File: src/rtl/case_conv_arbiter.sv
// Round-robin arbiter sharing one ASCII upper-case converter between NUM_REQ byte streams.
// Optional `STRING_TERM_EN: once a requester wins with a non-NUL byte it owns the output until it sends 8'h00.
module case_conv_arbiter #(
    parameter int NUM_REQ = 2,
    parameter int CNT_W   = 16
) (
    input  logic                   clk,
    input  logic                   rst_n,
    input  logic [NUM_REQ-1:0]     req_valid,
    input  logic [8*NUM_REQ-1:0]   req_data,
    output logic [NUM_REQ-1:0]     req_ready,
    output logic                   out_valid,
    output logic [7:0]             out_data,
    output logic [1:0]             out_src,
    input  logic                   out_ready,
    output logic [CNT_W-1:0]       conv_count
);

    logic             r_out_valid;
    logic [7:0]       r_out_data;
    logic [1:0]       r_out_src;
    logic [1:0]       r_last;
    logic [CNT_W-1:0] r_conv_count;

    logic [3:0]       w_valid_ext;
    logic [7:0]       w_bytes [4];
    logic [2:0]       w_cand;
    logic             w_rr_found;
    logic [1:0]       w_rr_grant;
    logic             w_found;
    logic [1:0]       w_grant;
    logic             w_space;
    logic             w_xfer;
    logic [7:0]       w_sel_data;
    logic [7:0]       w_conv;
    logic [3:0]       w_ready_ext;

    function automatic logic [7:0] f_conv(input logic [7:0] d);
        return (d >= 8'd97 && d <= 8'd122) ? (d & 8'hDF) : d;
    endfunction

    // NOTE: combinational blocks assign every output a default first so no latch is inferred.
    always_comb begin
        w_valid_ext = 4'(req_valid);
        for (int i = 0; i < 4; i++) w_bytes[i] = 8'h00;
        for (int i = 0; i < NUM_REQ; i++) w_bytes[i] = req_data[8*i +: 8];

        w_cand     = 3'd0;
        w_rr_found = 1'b0;
        w_rr_grant = 2'd0;
        for (int k = 1; k <= NUM_REQ; k++) begin
            w_cand = {1'b0, r_last} + 3'(k);
            if (w_cand >= 3'(NUM_REQ)) w_cand = w_cand - 3'(NUM_REQ);
            if (!w_rr_found && w_valid_ext[w_cand[1:0]]) begin
                w_rr_found = 1'b1;
                w_rr_grant = w_cand[1:0];
            end
        end
    end

`ifdef STRING_TERM_EN
    typedef enum logic {S_IDLE, S_LOCKED} state_t;

    state_t     r_state, w_state_nxt;
    logic [1:0] r_owner, w_owner_nxt;

    always_ff @(posedge clk or negedge rst_n) begin
        if (!rst_n) begin
            r_state <= S_IDLE;
            r_owner <= 2'd0;
        end else begin
            r_state <= w_state_nxt;
            r_owner <= w_owner_nxt;
        end
    end

    always_comb begin
        w_state_nxt = r_state;
        w_owner_nxt = r_owner;
        w_found     = w_rr_found;
        w_grant     = w_rr_grant;
        case (r_state)
            S_IDLE: begin
                if (w_xfer && w_sel_data != 8'h00) begin
                    w_state_nxt = S_LOCKED;
                    w_owner_nxt = w_grant;
                end
            end
            S_LOCKED: begin
                w_found = w_valid_ext[r_owner];
                w_grant = r_owner;
                if (w_xfer && w_sel_data == 8'h00) w_state_nxt = S_IDLE;
            end
            default: w_state_nxt = S_IDLE;
        endcase
    end
`else
    always_comb begin
        w_found = w_rr_found;
        w_grant = w_rr_grant;
    end
`endif

    // Grants are masked while reset is held so no requester sees an accept during reset.
    always_comb begin
        w_space     = rst_n & (~r_out_valid | out_ready);
        w_xfer      = w_found & w_space;
        w_sel_data  = w_bytes[w_grant];
        w_conv      = f_conv(w_sel_data);
        w_ready_ext = 4'd0;
        if (w_xfer) w_ready_ext[w_grant] = 1'b1;
    end

    // NOTE: sequential state uses non-blocking assignments only.
    always_ff @(posedge clk or negedge rst_n) begin
        if (!rst_n) begin
            r_out_valid  <= 1'b0;
            r_out_data   <= 8'h00;
            r_out_src    <= 2'd0;
            r_last       <= 2'(NUM_REQ - 1);
            r_conv_count <= '0;
        end else begin
            if (w_xfer) begin
                r_out_valid <= 1'b1;
                r_out_data  <= w_conv;
                r_out_src   <= w_grant;
                r_last      <= w_grant;
                if (w_conv != w_sel_data && r_conv_count != '1)
                    r_conv_count <= r_conv_count + CNT_W'(1);
            end else if (out_ready) begin
                r_out_valid <= 1'b0;
            end
        end
    end

    assign req_ready  = w_ready_ext[NUM_REQ-1:0];
    assign out_valid  = r_out_valid;
    assign out_data   = r_out_data;
    assign out_src    = r_out_src;
    assign conv_count = r_conv_count;

endmodule

File: config.mk
export PLATFORM = ihp-sg13g2
export DESIGN_NAME = case_conv_arbiter
export DESIGN_NICKNAME = d
export VERILOG_FILES = /design/src/rtl/case_conv_arbiter.sv
export SDC_FILE = /design/constraint.sdc
export NUM_CORES = 1
export LEC_CHECK = 0
export BUFFER_PORTS_ARGS = -buffer_cell sg13g2_buf_2
export CAP_MARGIN = 5
export CORE_MARGIN = 22
export CORE_UTILIZATION = 46
export DETAILED_ROUTE_END_ITERATION = 12
export HOLD_SLACK_MARGIN = 0.03
export PLACE_DENSITY = 0.84
export SETUP_SLACK_MARGIN = 0.02
export SYNTH_ARGS = -nofsm -noshare
export SYNTH_HDL_FRONTEND = slang
export SYNTH_SLANG_ARGS = --single-unit
export TNS_END_PERCENT = 5
File: constraint.sdc
create_clock -name clk -period 1.26 [get_ports clk]
set_clock_uncertainty 0.2 [all_clocks]
set_input_delay 0.252 -clock clk [delete_from_list [all_inputs] [get_ports clk]]
set_output_delay 0.252 -clock clk [all_outputs]
set_load 0.005 [all_outputs]
[Word level (Yosys, flattened, before mapping)]
Index checks and enable logic that the tools add are counted.
W data, S select, Z words.
Word-level totals
  logic and storage cells: 52
  output and inout bits: 29
  input bits: 21
  flip-flop bits (word level): 29
Operators by class
  reduce and logical (&&, ||, !) cells: 7
  muxes and demuxes: 19
  add/subtract/negate cells: 5
  equality and inequality tests: 2
  magnitude comparators: 9
  bitwise gates (word level): 5
Operators by type and width (count)
  $add A16 B1 Y16 const B: 1
  $bmux W8 S2: 1
  $mux W8: 2
  $ne A16 B16 Y1 const B: 1
  $mux W2: 5
  $lt A2 B3 Y1 const B: 3
  $ge A8 B7 Y1 const B: 1
  $le A8 B7 Y1 const B: 1
  $ne A8 B8 Y1: 1
  $mux W1: 7
  $ge A3 B2 Y1 const B: 2
  $mux W6: 1
  $bmux W1 S2: 2
  $logic_and A1 B1 Y1: 4
  $sub A2 B2 Y2 const B: 2
  $add A2 B1 Y3 const B: 1
  $add A2 B2 Y3 const B: 1
  $ge A3 B3 Y1 const B: 1
  $not A2 Y3: 1
  $and A1 B1 Y1: 2
  $demux W1 S2: 1
  $ge A2 B1 Y1 const B: 1
  $reduce_and A2 Y1: 1
  $reduce_bool A2 Y1: 1
  other kinds (3): 3

[Logic depth before layout (Yosys ltp)]
Gate-level depths: netlist of the first run.
  depth after elaboration: 19
  gate-level depth with buffers: 7
  mapped depth without buffers: 5

[Least setup slack after synthesis of the first run]
No wires, ideal clock.
  path kind: input to register
  start point: input out_ready
  end point: register r_conv_count[10] (netlist: conv_count[10])
  data required time: 936 ps
  stages: 7
  path buffers: 2
  setup time: 124 ps
  arrival: 1028 ps
  slack: -91 ps
  path through: nand2b_1 -> nor2b_1 -> nand3b_1 -> buf_2 -> buf_2 -> nor4_2 -> xor2_1
On the way
  cells in the longest elaborated chain, start to end: 4
RTL lines
  start: declaration: line 15  | input logic out_ready,
  $or A1 B1 Y1: line 106  | w_space = rst_n & (~r_out_valid | out_ready);
  $and A1 B1 Y1: line 106
  $and A1 B1 Y1: line 107  | w_xfer = w_found & w_space;
  $reduce_and A2 Y1 (no line)
  end signal: assignment: line 129  | r_conv_count <= r_conv_count + CNT_W'(1);
  end: declaration: line 23  | logic [CNT_W-1:0] r_conv_count;
No other way between the ends.
A chain may end at the register's enable or synchronous reset.

[Final worst setup path of the first run]
  start point: register r_last[0]
  end point: register r_conv_count[3] (netlist: conv_count[3])
On the way
  cells in the longest elaborated chain, start to end: 19
  elaborated cells between the ends (all ways): 30
RTL lines
  start: declaration: line 22  | logic [1:0] r_last;
  start signal: assignment: line 120  | r_last <= 2'(NUM_REQ - 1);
  start signal: assignment: line 127  | r_last <= w_grant;
  $add A2 B1 Y3: line 52  | w_cand = {1'b0, r_last} + 3'(k);
  $ge A3 B2 Y1 / $sub A2 B2 Y2 (equally long branches): line 53  | if (w_cand >= 3'(NUM_REQ)) w_cand = w_cand - 3'(NUM_REQ);
  $mux W2: line 53
  $bmux W1 S2: line 54  | if (!w_rr_found && w_valid_ext[w_cand[1:0]]) begin
  $mux W1 (implied by the code): line 54
  $mux W1: line 54
  $logic_not A1 Y1: line 54
  $logic_and A1 B1 Y1: line 54
  [2 not listed]
  $bmux W8 S2: line 108  | w_sel_data = w_bytes[w_grant];
  $mux W8 (implied by the code) (2 in series): line 108
  $ge A8 B7 Y1 / $le A8 B7 Y1 (equally long branches): line 39  | return (d >= 8'd97 && d <= 8'd122) ? (d & 8'hDF) : d;
  $logic_and A1 B1 Y1: line 39
  $mux W6: line 39
  $ne A8 B8 Y1: line 128  | if (w_conv != w_sel_data && r_conv_count != '1)
  $logic_and A1 B1 Y1: line 128
  $reduce_and A2 Y1 (no line) *
Every way passes the cells marked *; elsewhere a longest branch is shown, timed or not. The select of a mux whose other input is x is not followed.

==> impl_metrics.csv, run 1 <==
group,metric,value,unit
power_and_ir_drop,vdd_drop_max,0.00498,V
floorplanning,start_util,48.7,%
yosys,synthMuxAreaShare,8.95,%
sta,period_minus_slack,1.47,ns
sta,rsz0062_at_grt,"true",
finish,fillCellCount,254,
placement,hpwl,4760,um
detailed_routing,metal4WireLength,185,um
sta,slew_viol_final,0,
yosys,synth_top_area_share,50.2,%
min_path,min_path_cells,1,
global_route,grt_pass1_vias,1357,
yosys,synth_compound_area_share,5.37,%
sta,drv_fanout,0,
yosys,synth_comb_area_leader,"simple AND/OR/NAND/NOR gates",
setup_path,cp.required,1.12,ns
min_path,hold_path.class,"reg2reg",
setup_path,cp_max_fo,7,
placement,gp_congestion,0.480,
yosys,yosys.area_share.simple,23.7,%
placement,portBuffers,48,
yosys,synthCells,140,
setup_path,reg2reg_to,"conv_count[3]$_DFFE_PN0P_",
power_and_ir_drop,power_leakage,133,nW
finish,nets,274,
yosys,ys_top_cells_by_area,"dfrbpq_1 (50%), mux2_1 (9.0%), xor2_1 (5.5%), nor4_2 (5.0%), nand2_1 (2.5%)",
sta,max_freq,0.682,GHz
yosys,synth.avg_cell_area,18.8,um^2
floorplanning,num_rows,19,
floorplanning,ios,50,
sta,worst_pin_slew,0.236,ns
yosys,synth_commonest_cells,"dfrbpq_1 (27), mux2_1 (13), xor2_1 (10)",
sta,fin_ws,-0.205,ns
yosys,ys.flop_type,"dfrbpq_1",
clocking,clk-insertion-delay-late,0.19,ns
setup_path,cp-end-kind,"flip-flop",
status,status,"complete, but fails checks",
detailed_routing,wirelength,5820,um
min_path,hold_start,"out_src[0]$_DFFE_PN0P_",
detailed_routing,drtIter0Drc,72,
finish,regArea,1320,um^2
sta,setup_viol,19,
global_route,grt_pass1_wl,8960,um
setup_path,rrSetupSlack,-0.21,ns
floorplanning,dieArea,14300,um^2
global_route,track_usage,5.73,%
clocking,cts_buffer_depth,2,
floorplanning,die_w,120,um
floorplanning,nWellTaps,0,
finish,layout-drive-gt1-share,33.3,%
min_path,hold_end,"out_src[0]$_DFFE_PN0P_",
yosys,synth_top_area_cell,"dfrbpq_1",
yosys,yosysWarnings,1,
status,failed_checks,"setup timing",
clocking,numCtsBuffers,5,
sta,hold_viol,0,
detailed_routing,firstDrtPassIters,4,
setup_path,r2r-start,"r_last[0]$_DFFE_PN1P_",
global_route,antenna_found_initial,0,
clocking,root_buffer,"buf_4",
detailed_routing,wire_per_inst,23.1,um
detailed_routing,ant_nets,0,
detailed_routing,drc,0,
yosys,post-synth-top-count-cell,"dfrbpq_1",
setup_path,ff2ff_path_depth,8,
yosys,ys_seq_area_share,50.2,%
clocking,postCtsHoldBufs,0,
clocking,tritoncts,"done",
yosys,synth_nets,161,
finish,area_delta_synth_final,39.3,%
setup_path,arrival,1.32,ns
yosys,synth_cell_types,29,
sta,slew_headroom,90.6,%
detailed_routing,vias_per_cell,5.29,
job,maxCapViolCount,0,
finish,multi_input_area,1240,um^2
yosys,syn_area,2630,um^2
power_and_ir_drop,p_per_area,577,nW/um^2
detailed_routing,wl_metal2,3700,um
sta,fin_crit_sh,116,%
clocking,clk_pin_slew,0.05,ns
sta,tns,-2.22,ns
yosys,ys_ff_latch,27,
setup_path,worstSetupPathType,"reg2reg",
finish,antenna-diode-count,0,
placement,dp_slack,-0.242,ns
global_route,grt_max_degree,9,
yosys,synthXorXnorAreaFrac,7.16,%
floorplanning,die_h,120,um
clocking,cts_sinks,27,
detailed_routing,vias,1334,
floorplanning,core_area,5410,um^2
detailed_routing,wl_metal3,1930,um
setup_path,critPathLaunchType,"flip-flop",
global_route,gr-total-overflow,0,
clocking,cts-htree-levels,2,
layer usage:
| layer | global-route usage, % | vias up | share of wire [%] |
|---|---|---|---|
| Metal1 | - | 739 | - |
| Metal2 | 17.0 | 566 | 64 |
| Metal3 | 7.00 | 29 | 33 |
| Metal4 | 0.235 | 0 | 3.2 |
| Metal5 | 0 | - | 0 |
per-stage QoR:
step / cell area, um^2 / utilization (%) / power, mW / std cells / hold WS, ns
finish: 3670 / 67.8 / 2.12 / 252 / 0.114
global route: 3670 / 67.8 / 2.21 / 252 / 0.127
CTS: 3650 / 67.3 / 2.12 / 251 / 0.117
detailed placement: 3480 / 64.3 / 1.80 / 241 / 0.104
global placement: 3480 / 64.3 / 1.78 / 241 / 0.0941
floorplan: 2650 / - / 1.55 / 140 / 0.0675
flip-flops by register name (all words and copies together), names as in the netlist:
| name | flops |
|---|---|
| out_src | 1 |
| out_data | 8 |
| conv_count | 16 |
| r_last | 1 |
| out_valid | 1 |
cell type report:
cell class                 count  share of cell area [%]
clock buffer                   5                    1.98
clock inverter                 1                   0.148
inverter                       8                    1.19
tie                            1                   0.198
multi-input combinational     98                    33.8
sequential                    27                    36.0
timing repair buffer         112                    26.6
layout by cell type (no fill, tap or decap), types with 3 or more instances in the layout:
| cell | Yosys | final |
|---|---|---|
| nand4_1 | 5 | 5 |
| nor2_1 | 8 | 5 |
| mux2_1 | 13 | 13 |
| xnor2_1 | 3 | 3 |
| buf_1 | 2 | 49 |
| inv_1 | 8 | 9 |
| nor3_1 | 6 | 4 |
| dfrbpq_1 | 27 | 27 |
| nor4_1 | 6 | 4 |
| nor2_2 | 0 | 3 |
| nand3_1 | 7 | 7 |
| a21o_1 | 4 | 4 |
| buf_4 | 1 | 9 |
| buf_2 | 2 | 57 |
| a21oi_1 | 4 | 4 |
| nand2b_1 | 3 | 3 |
| nand2_1 | 9 | 9 |
| and2_1 | 3 | 3 |
| xor2_1 | 10 | 10 |
| nor4_2 | 6 | 8 |
critical path, cell delays in order, from the launching register on:
cell and delay, ns:
dfrbpq_1 0.18, nand2b_2 0.13, buf_1 0.09, nand3_1 0.04
nand3b_1 0.15, buf_4 0.14, buf_8 0.09, nor4_2 0.17
xnor2_1 0.14
logic make-up (layout without fill, tap and decap cells):
logic type | count (synthesis) | after routing
muxes | 13 | 13
buffers and inverters | 14 | 126
DFF | 27 | 27
AOI/OAI and AO/OA | 13 | 13
and+or+nand+nor | 59 | 59
xor gates and xnor gates | 13 | 13
other | 1 | 1
worst max path at each step:
stage	startpoint	to	slack, ns	depth (start not counted)
final	r_last[0]$_DFFE_PN1P_	conv_count[3]$_DFFE_PN0P_	-0.21	8
after global routing	r_last[0]$_DFFE_PN1P_	conv_count[3]$_DFFE_PN0P_	-0.28	8
after CTS	r_last[0]$_DFFE_PN1P_	conv_count[10]$_DFFE_PN0P_	-0.14	8
after detailed placement	req_valid[0]	conv_count[3]$_DFFE_PN0P_	-0.24	8
after global placement	req_valid[0]	conv_count[11]$_DFFE_PN0P_	-0.21	8
after floorplan	out_ready	conv_count[10]$_DFFE_PN0P_	-0.05	7
what timing repair did:
| action | in CTS | in global routing |
|---|---|---|
| endpoints found under the setup margin | 26 | 25 |
| setup buffers | 4 | 1 |
| gates resized for setup | 10 | 5 |
| pin swaps | 8 | 1 |
power by group:
part           switching, mW  total, mW  internal [mW]
clock network          0.167      0.316          0.149
registers             0.0394       1.35           1.31
logic                  0.213      0.451          0.238
total                  0.419       2.12           1.70
(Power assumes the default switching activity.)
==> inputs of run 2 (changes only) <==
==> constraint.sdc (replaced) <==
create_clock -name clk -period 1.26 [get_ports clk]
set_clock_uncertainty 0.2 [all_clocks]
set_input_delay 0.126 -clock clk [delete_from_list [all_inputs] [get_ports clk]]
set_output_delay 0.126 -clock clk [all_outputs]
set_load 0.005 [all_outputs]
==> impl_metrics.csv, run 2 (same netlist as run 1, synthesis figures left out) <==
group,metric,value,unit
status,status,"complete, but fails checks",
status,failed_checks,"setup timing",
finish,layout_commonest_cell,"buf_2",
placement,portBuffers,48,
placement,hpwl,4550,um
sta,worst_pin_slew,0.218,ns
detailed_routing,drc,0,
setup_path,slowest_stage,"dfrbpq_1",
clocking,cts-htree-levels,2,
detailed_routing,wire_per_inst,22.5,um
global_route,track_usage,5.79,%
power_and_ir_drop,power,2.12,mW
sta,hold_viol,0,
clocking,tritoncts,"done",
detailed_routing,firstDrtPassIters,4,
setup_path,cp.required,1.12,ns
global_route,grt_max_degree,9,
detailed_routing,wirelength,5790,um
placement,placed_cells,236,
sta,drv_fanout,0,
placement,placed_cell_area,3420,um^2
setup_path,cpPeakStageDelay,0.18,ns
power_and_ir_drop,p_per_area,561,nW/um^2
finish,nets,279,
sta,slew_viol_final,0,
floorplanning,die_h,120,um
min_path,hold_path.class,"in2reg",
floorplanning,num_rows,19,
clocking,cts_buffer_depth,2,
global_route,antenna_found_initial,0,
setup_path,critPathLaunchType,"flip-flop",
setup_path,worstSetupPathType,"reg2reg",
finish,layout-drive-gt1-share,33.5,%
setup_path,cp_max_fo,8,
finish,multi_input_area,1270,um^2
sta,slew_headroom,91.3,%
clocking,clk_pin_slew,0.05,ns
floorplanning,nWellTaps,0,
sta,period_minus_slack,1.40,ns
floorplanning,ios,50,
detailed_routing,ant_nets,0,
finish,fillCellCount,229,
floorplanning,die_w,120,um
global_route,grt_pass1_wl,9100,um
power_and_ir_drop,power_leakage,134,nW
sta,setup_viol,17,
sta,max_freq,0.715,GHz
finish,largest_reg_flops,16,
finish,final-instance-count-excl-fill,257,
clocking,cts_sinks,27,
finish,regArea,1320,um^2
detailed_routing,highest_layer,"Metal4",
clocking,numCtsBuffers,5,
detailed_routing,vias_per_cell,5.47,
finish,area_delta_synth_final,43.4,%
floorplanning,dieArea,14300,um^2
sta,rsz0062_at_grt,"true",
floorplanning,start_util,48.7,%
global_route,grt_pass1_vias,1453,
finish,final_cell_mix,"buf_2 (57), buf_1 (49), dfrbpq_1 (27)",
job,maxCapViolCount,0,
detailed_routing,wl_metal2,3620,um
sta,fin_crit_sh,111,%
detailed_routing,vias,1406,
power_and_ir_drop,vdd_drop_max,0.00501,V
sta,fin_ws,-0.138,ns
finish,final_cell_area,3780,um^2
setup_path,arrival,1.26,ns
detailed_routing,drtIter0Drc,58,
clocking,clk-insertion-delay-late,0.19,ns
global_route,gr-total-overflow,0,
setup_path,crit_chain,"nand2b_2 > a221oi_1 > a22oi_1 > buf_4 > buf_8 > nor4_2 > xor2_1",
detailed_routing,wl_metal3,2050,um
placement,gp_congestion,0.487,
placement,dp_slack,-0.146,ns
detailed_routing,metal4WireLength,124,um
finish,antenna-diode-count,0,
clocking,root_buffer,"buf_4",
setup_path,cp-end-kind,"flip-flop",
floorplanning,core_area,5410,um^2
[run 2: through the flow]
stage	util [%]	setup TNS [ns]	hold slack, ns
5_1_grt	69.8	-2.87	0.0777
6_report	69.8	-1.54	0.0508
2_1_floorplan	-	-0.0221	0.0230
4_1_cts	69.4	-1.01	0.0465
3_3_place_gp	63.2	-0.911	0.0921
3_5_place_dp	63.2	-1.51	0.105
[run 2: power by group]
group	total, mW	switching [mW]	internal, mW
registers	1.35	0.0370	1.31
clock network	0.312	0.163	0.149
logic	0.461	0.214	0.247
[run 2: critical path: cells and delay by family, from the launching register on]
| kind | cells | cell delay, ns |
|---|---|---|
| flip-flops | 1 | 0.18 |
| AO/OA/AOI/OAI | 2 | 0.27 |
| buffers and inverters | 2 | 0.20 |
| AND/OR/NAND/NOR | 2 | 0.28 |
| XOR/XNOR | 1 | 0.14 |
[run 2: final timing paths]
kind                       depth (start not counted)  slack [ns]                        end                    start
max in group asynchronous                          4        0.25  conv_count[6]$_DFFE_PN0P_                    rst_n
hold reg to reg                                    1        0.12    out_data[0]$_DFFE_PN0P_  out_data[0]$_DFFE_PN0P_
min in group asynchronous                          2        0.06     out_src[0]$_DFFE_PN0P_                    rst_n
setup reg to reg                                   7       -0.14  conv_count[5]$_DFFE_PN0P_    r_last[0]$_DFFE_PN1P_
hold / removal                                     4        0.05    out_data[5]$_DFFE_PN0P_             req_data[13]
setup / recovery                                   7       -0.14  conv_count[5]$_DFFE_PN0P_    r_last[0]$_DFFE_PN1P_
[run 2: area by class of cell]
| type | count | area share (%) |
|---|---|---|
| inverter | 8 | 1.15 |
| timing repair buffer | 117 | 28.0 |
| clock inverter | 1 | 0.144 |
| sequential | 27 | 35.0 |
| clock buffer | 5 | 1.92 |
| multi-input combinational | 98 | 33.5 |
| tie | 1 | 0.192 |
[run 2: timing repair]
item / 4_1_cts / 5_1_grt
pin swaps: 12 / 9
hold endpoints to repair: 3 / 0
gates resized for setup: 13 / 6
setup buffers: 9 / 1
endpoints found under the setup margin: 17 / 25
hold buffers: 5 / 0
[run 2: metal layers]
layer / vias to the layer above / GRT usage, %
Metal5: - / 0
Metal4: 0 / 0
Metal3: 28 / 7.33
Metal2: 618 / 17.1
Metal1: 760 / -
==> inputs of run 3 (changes only) <==
--- a/config.mk
+++ b/config.mk
@@ -7,11 +7,12 @@
 export LEC_CHECK = 0
 export BUFFER_PORTS_ARGS = -buffer_cell sg13g2_buf_2
 export CAP_MARGIN = 5
+export CORE_ASPECT_RATIO = 0.8
 export CORE_MARGIN = 22
-export CORE_UTILIZATION = 46
+export CORE_UTILIZATION = 50
 export DETAILED_ROUTE_END_ITERATION = 12
 export HOLD_SLACK_MARGIN = 0.03
-export PLACE_DENSITY = 0.84
+export PLACE_DENSITY = 0.87
 export SETUP_SLACK_MARGIN = 0.02
 export SYNTH_ARGS = -nofsm -noshare
 export SYNTH_HDL_FRONTEND = slang
==> constraint.sdc (replaced) <==
create_clock -name clk -period 1.8 [get_ports clk]
set_clock_uncertainty 0.2 [all_clocks]
set_input_delay 0.18 -clock clk [delete_from_list [all_inputs] [get_ports clk]]
set_output_delay 0.18 -clock clk [all_outputs]
set_load 0.005 [all_outputs]
==> impl_metrics.csv, run 3 (same netlist as run 1, synthesis figures left out) <==
group,metric,value,unit
global_route,antenna_found_initial,0,
global_route,grtUsagemetal2,16.9,%
power_and_ir_drop,p_per_area,443,nW/um^2
detailed_routing,drc,0,
detailed_routing,wirelength,5680,um
job,maxCapViolCount,0,
setup_path,cp.required,1.68,ns
sta,drv_fanout,0,
min_path,hold_path.class,"in2reg",
sta,fin_ws,0.111,ns
detailed_routing,firstDrtPassIters,4,
finish,utilization,65.9,%
finish,antenna-diode-count,0,
finish,nets,223,
finish,fillCellCount,244,
placement,dp_slack,0.188,ns
clocking,cts_buffer_depth,2,
sta,hold_viol,0,
setup_path,worstSetupPathType,"in2reg",
sta,worst_pin_slew,0.218,ns
floorplanning,dieArea,13600,um^2
global_route,grt_pass1_vias,1248,
sta,slew_headroom,91.3,%
floorplanning,nWellTaps,0,
sta,fin_crit_sh,93.8,%
clocking,cts-htree-levels,2,
setup_path,critPathLaunchType,"input pin",
floorplanning,die_h,109,um
floorplanning,core_area,4880,um^2
global_route,metal3_usage,7.45,%
global_route,busiest_layer,"Metal2",
detailed_routing,vias,1259,
status,status,"finished clean",
floorplanning,num_rows,16,
finish,layout_commonest_cell,"buf_2",
setup_path,arrival,1.57,ns
clocking,clk_pin_slew,0.05,ns
clocking,root_buffer,"buf_4",
placement,gp_congestion,0.505,
finish,final_cell_mix,"buf_2 (49), dfrbpq_1 (27), mux2_1 (13)",
placement,portBuffers,48,
global_route,track_usage,5.80,%
detailed_routing,ant_nets,0,
detailed_routing,wire_per_inst,28.3,um
clocking,cts_sinks,27,
floorplanning,die_w,125,um
clocking,postCtsSetupBuffers,0,
placement,hpwl,4720,um
sta,max_freq,0.592,GHz
finish,layout-drive-gt1-share,31.8,%
clocking,clk-insertion-delay-late,0.19,ns
global_route,grt_max_degree,9,
detailed_routing,drtIter0Drc,94,
sta,setup_viol,0,
detailed_routing,vias_per_cell,6.26,
power_and_ir_drop,power_leakage,121,nW
sta,period_minus_slack,1.69,ns
global_route,grt_pass1_wl,8650,um
setup_path,cp_max_fo,7,
global_route,metal4_usage,0.0679,%
floorplanning,start_util,54.0,%
finish,area_delta_synth_final,22.0,%
sta,slew_viol_final,0,
sta,rsz0062_at_grt,"false",
floorplanning,ios,50,
global_route,gr-total-overflow,0,
clocking,tritoncts,"done",
finish,largest_reg_flops,16,
sta,tns,0,ns
clocking,numCtsBuffers,5,
power_and_ir_drop,vdd_drop_max,0.00323,V
setup_path,cp-end-kind,"flip-flop",
## run 3: cell count changes in the layout (fill, tap and decap cells not counted), moves of 3 or more
cell / before / now
buf_1: 49 / 9
buf_2: 57 / 49
buf_4: 9 / 5
nor3_1: 3 / 6
nor3_2: 3 / 0
nor4_1: 2 / 5
nor4_2: 10 / 7
## run 3: final cells by class
| cell class | count | area (um^2) | share of cell area, % |
|---|---|---|---|
| clock buffer | 5 | 72.6 | 2.26 |
| clock inverter | 1 | 5.44 | 0.169 |
| inverter | 8 | 43.5 | 1.35 |
| multi-input combinational | 98 | 1200 | 37.5 |
| sequential | 27 | 1320 | 41.1 |
| tie | 1 | 7.26 | 0.226 |
| timing repair buffer | 61 | 559 | 17.4 |
## run 3: timing repair
item,in CTS,in global routing
hold buffers,3,0
endpoints found under the setup margin,0,6
endpoints found under the hold margin,2,0
resized for setup,0,3
## run 3: power breakdown
| part | internal [mW] | total (mW) | switching (mW) |
|---|---|---|---|
| logic | 0.124 | 0.233 | 0.109 |
| clock network | 0.104 | 0.225 | 0.120 |
| registers | 0.918 | 0.967 | 0.0493 |
## run 3: path summary, 6_finish.rpt
| path | start | end | slack [ns] | depth (start not counted) |
|---|---|---|---|---|
| hold / removal | req_data[10] | out_data[2]$_DFFE_PN0P_ | 0.07 | 5 |
| setup reg to reg | r_last[0]$_DFFE_PN1P_ | conv_count[2]$_DFFE_PN0P_ | 0.22 | 6 |
| setup / recovery | out_ready | conv_count[14]$_DFFE_PN0P_ | 0.11 | 8 |
| hold reg to reg | conv_count[11]$_DFFE_PN0P_ | conv_count[11]$_DFFE_PN0P_ | 0.09 | 1 |
| max in group asynchronous | rst_n | conv_count[0]$_DFFE_PN0P_ | 0.71 | 4 |
| min in group asynchronous | rst_n | conv_count[8]$_DFFE_PN0P_ | 0.18 | 2 |
## run 3: routing by layer
metal	wire length, um	share of wire (%)	vias to the layer above
Metal5	0	0	-
Metal4	400	7.0	0
Metal3	2040	36	56
Metal2	3240	57	567
Metal1	-	-	636
## run 3: through the flow
stage	area (um^2)	cells	total power, mW	hold WS (ns)
2_1_floorplan	2630	140	1.08	0.0675
3_3_place_gp	3070	192	1.19	0.0788
3_5_place_dp	3070	192	1.21	0.0859
4_1_cts	3200	201	1.43	0.0583
5_1_grt	3220	201	1.48	0.0797
6_report	3220	201	1.43	0.0717
## run 3: worst max-delay path, stage by stage
cell and delay (ns):
dlygate4sd3_1 0.35, buf_2 0.07, nand2b_1 0.09, nor2b_2 0.15, nand3b_1 0.16, buf_1 0.20, nor3_1 0.17, mux2_1 0.19
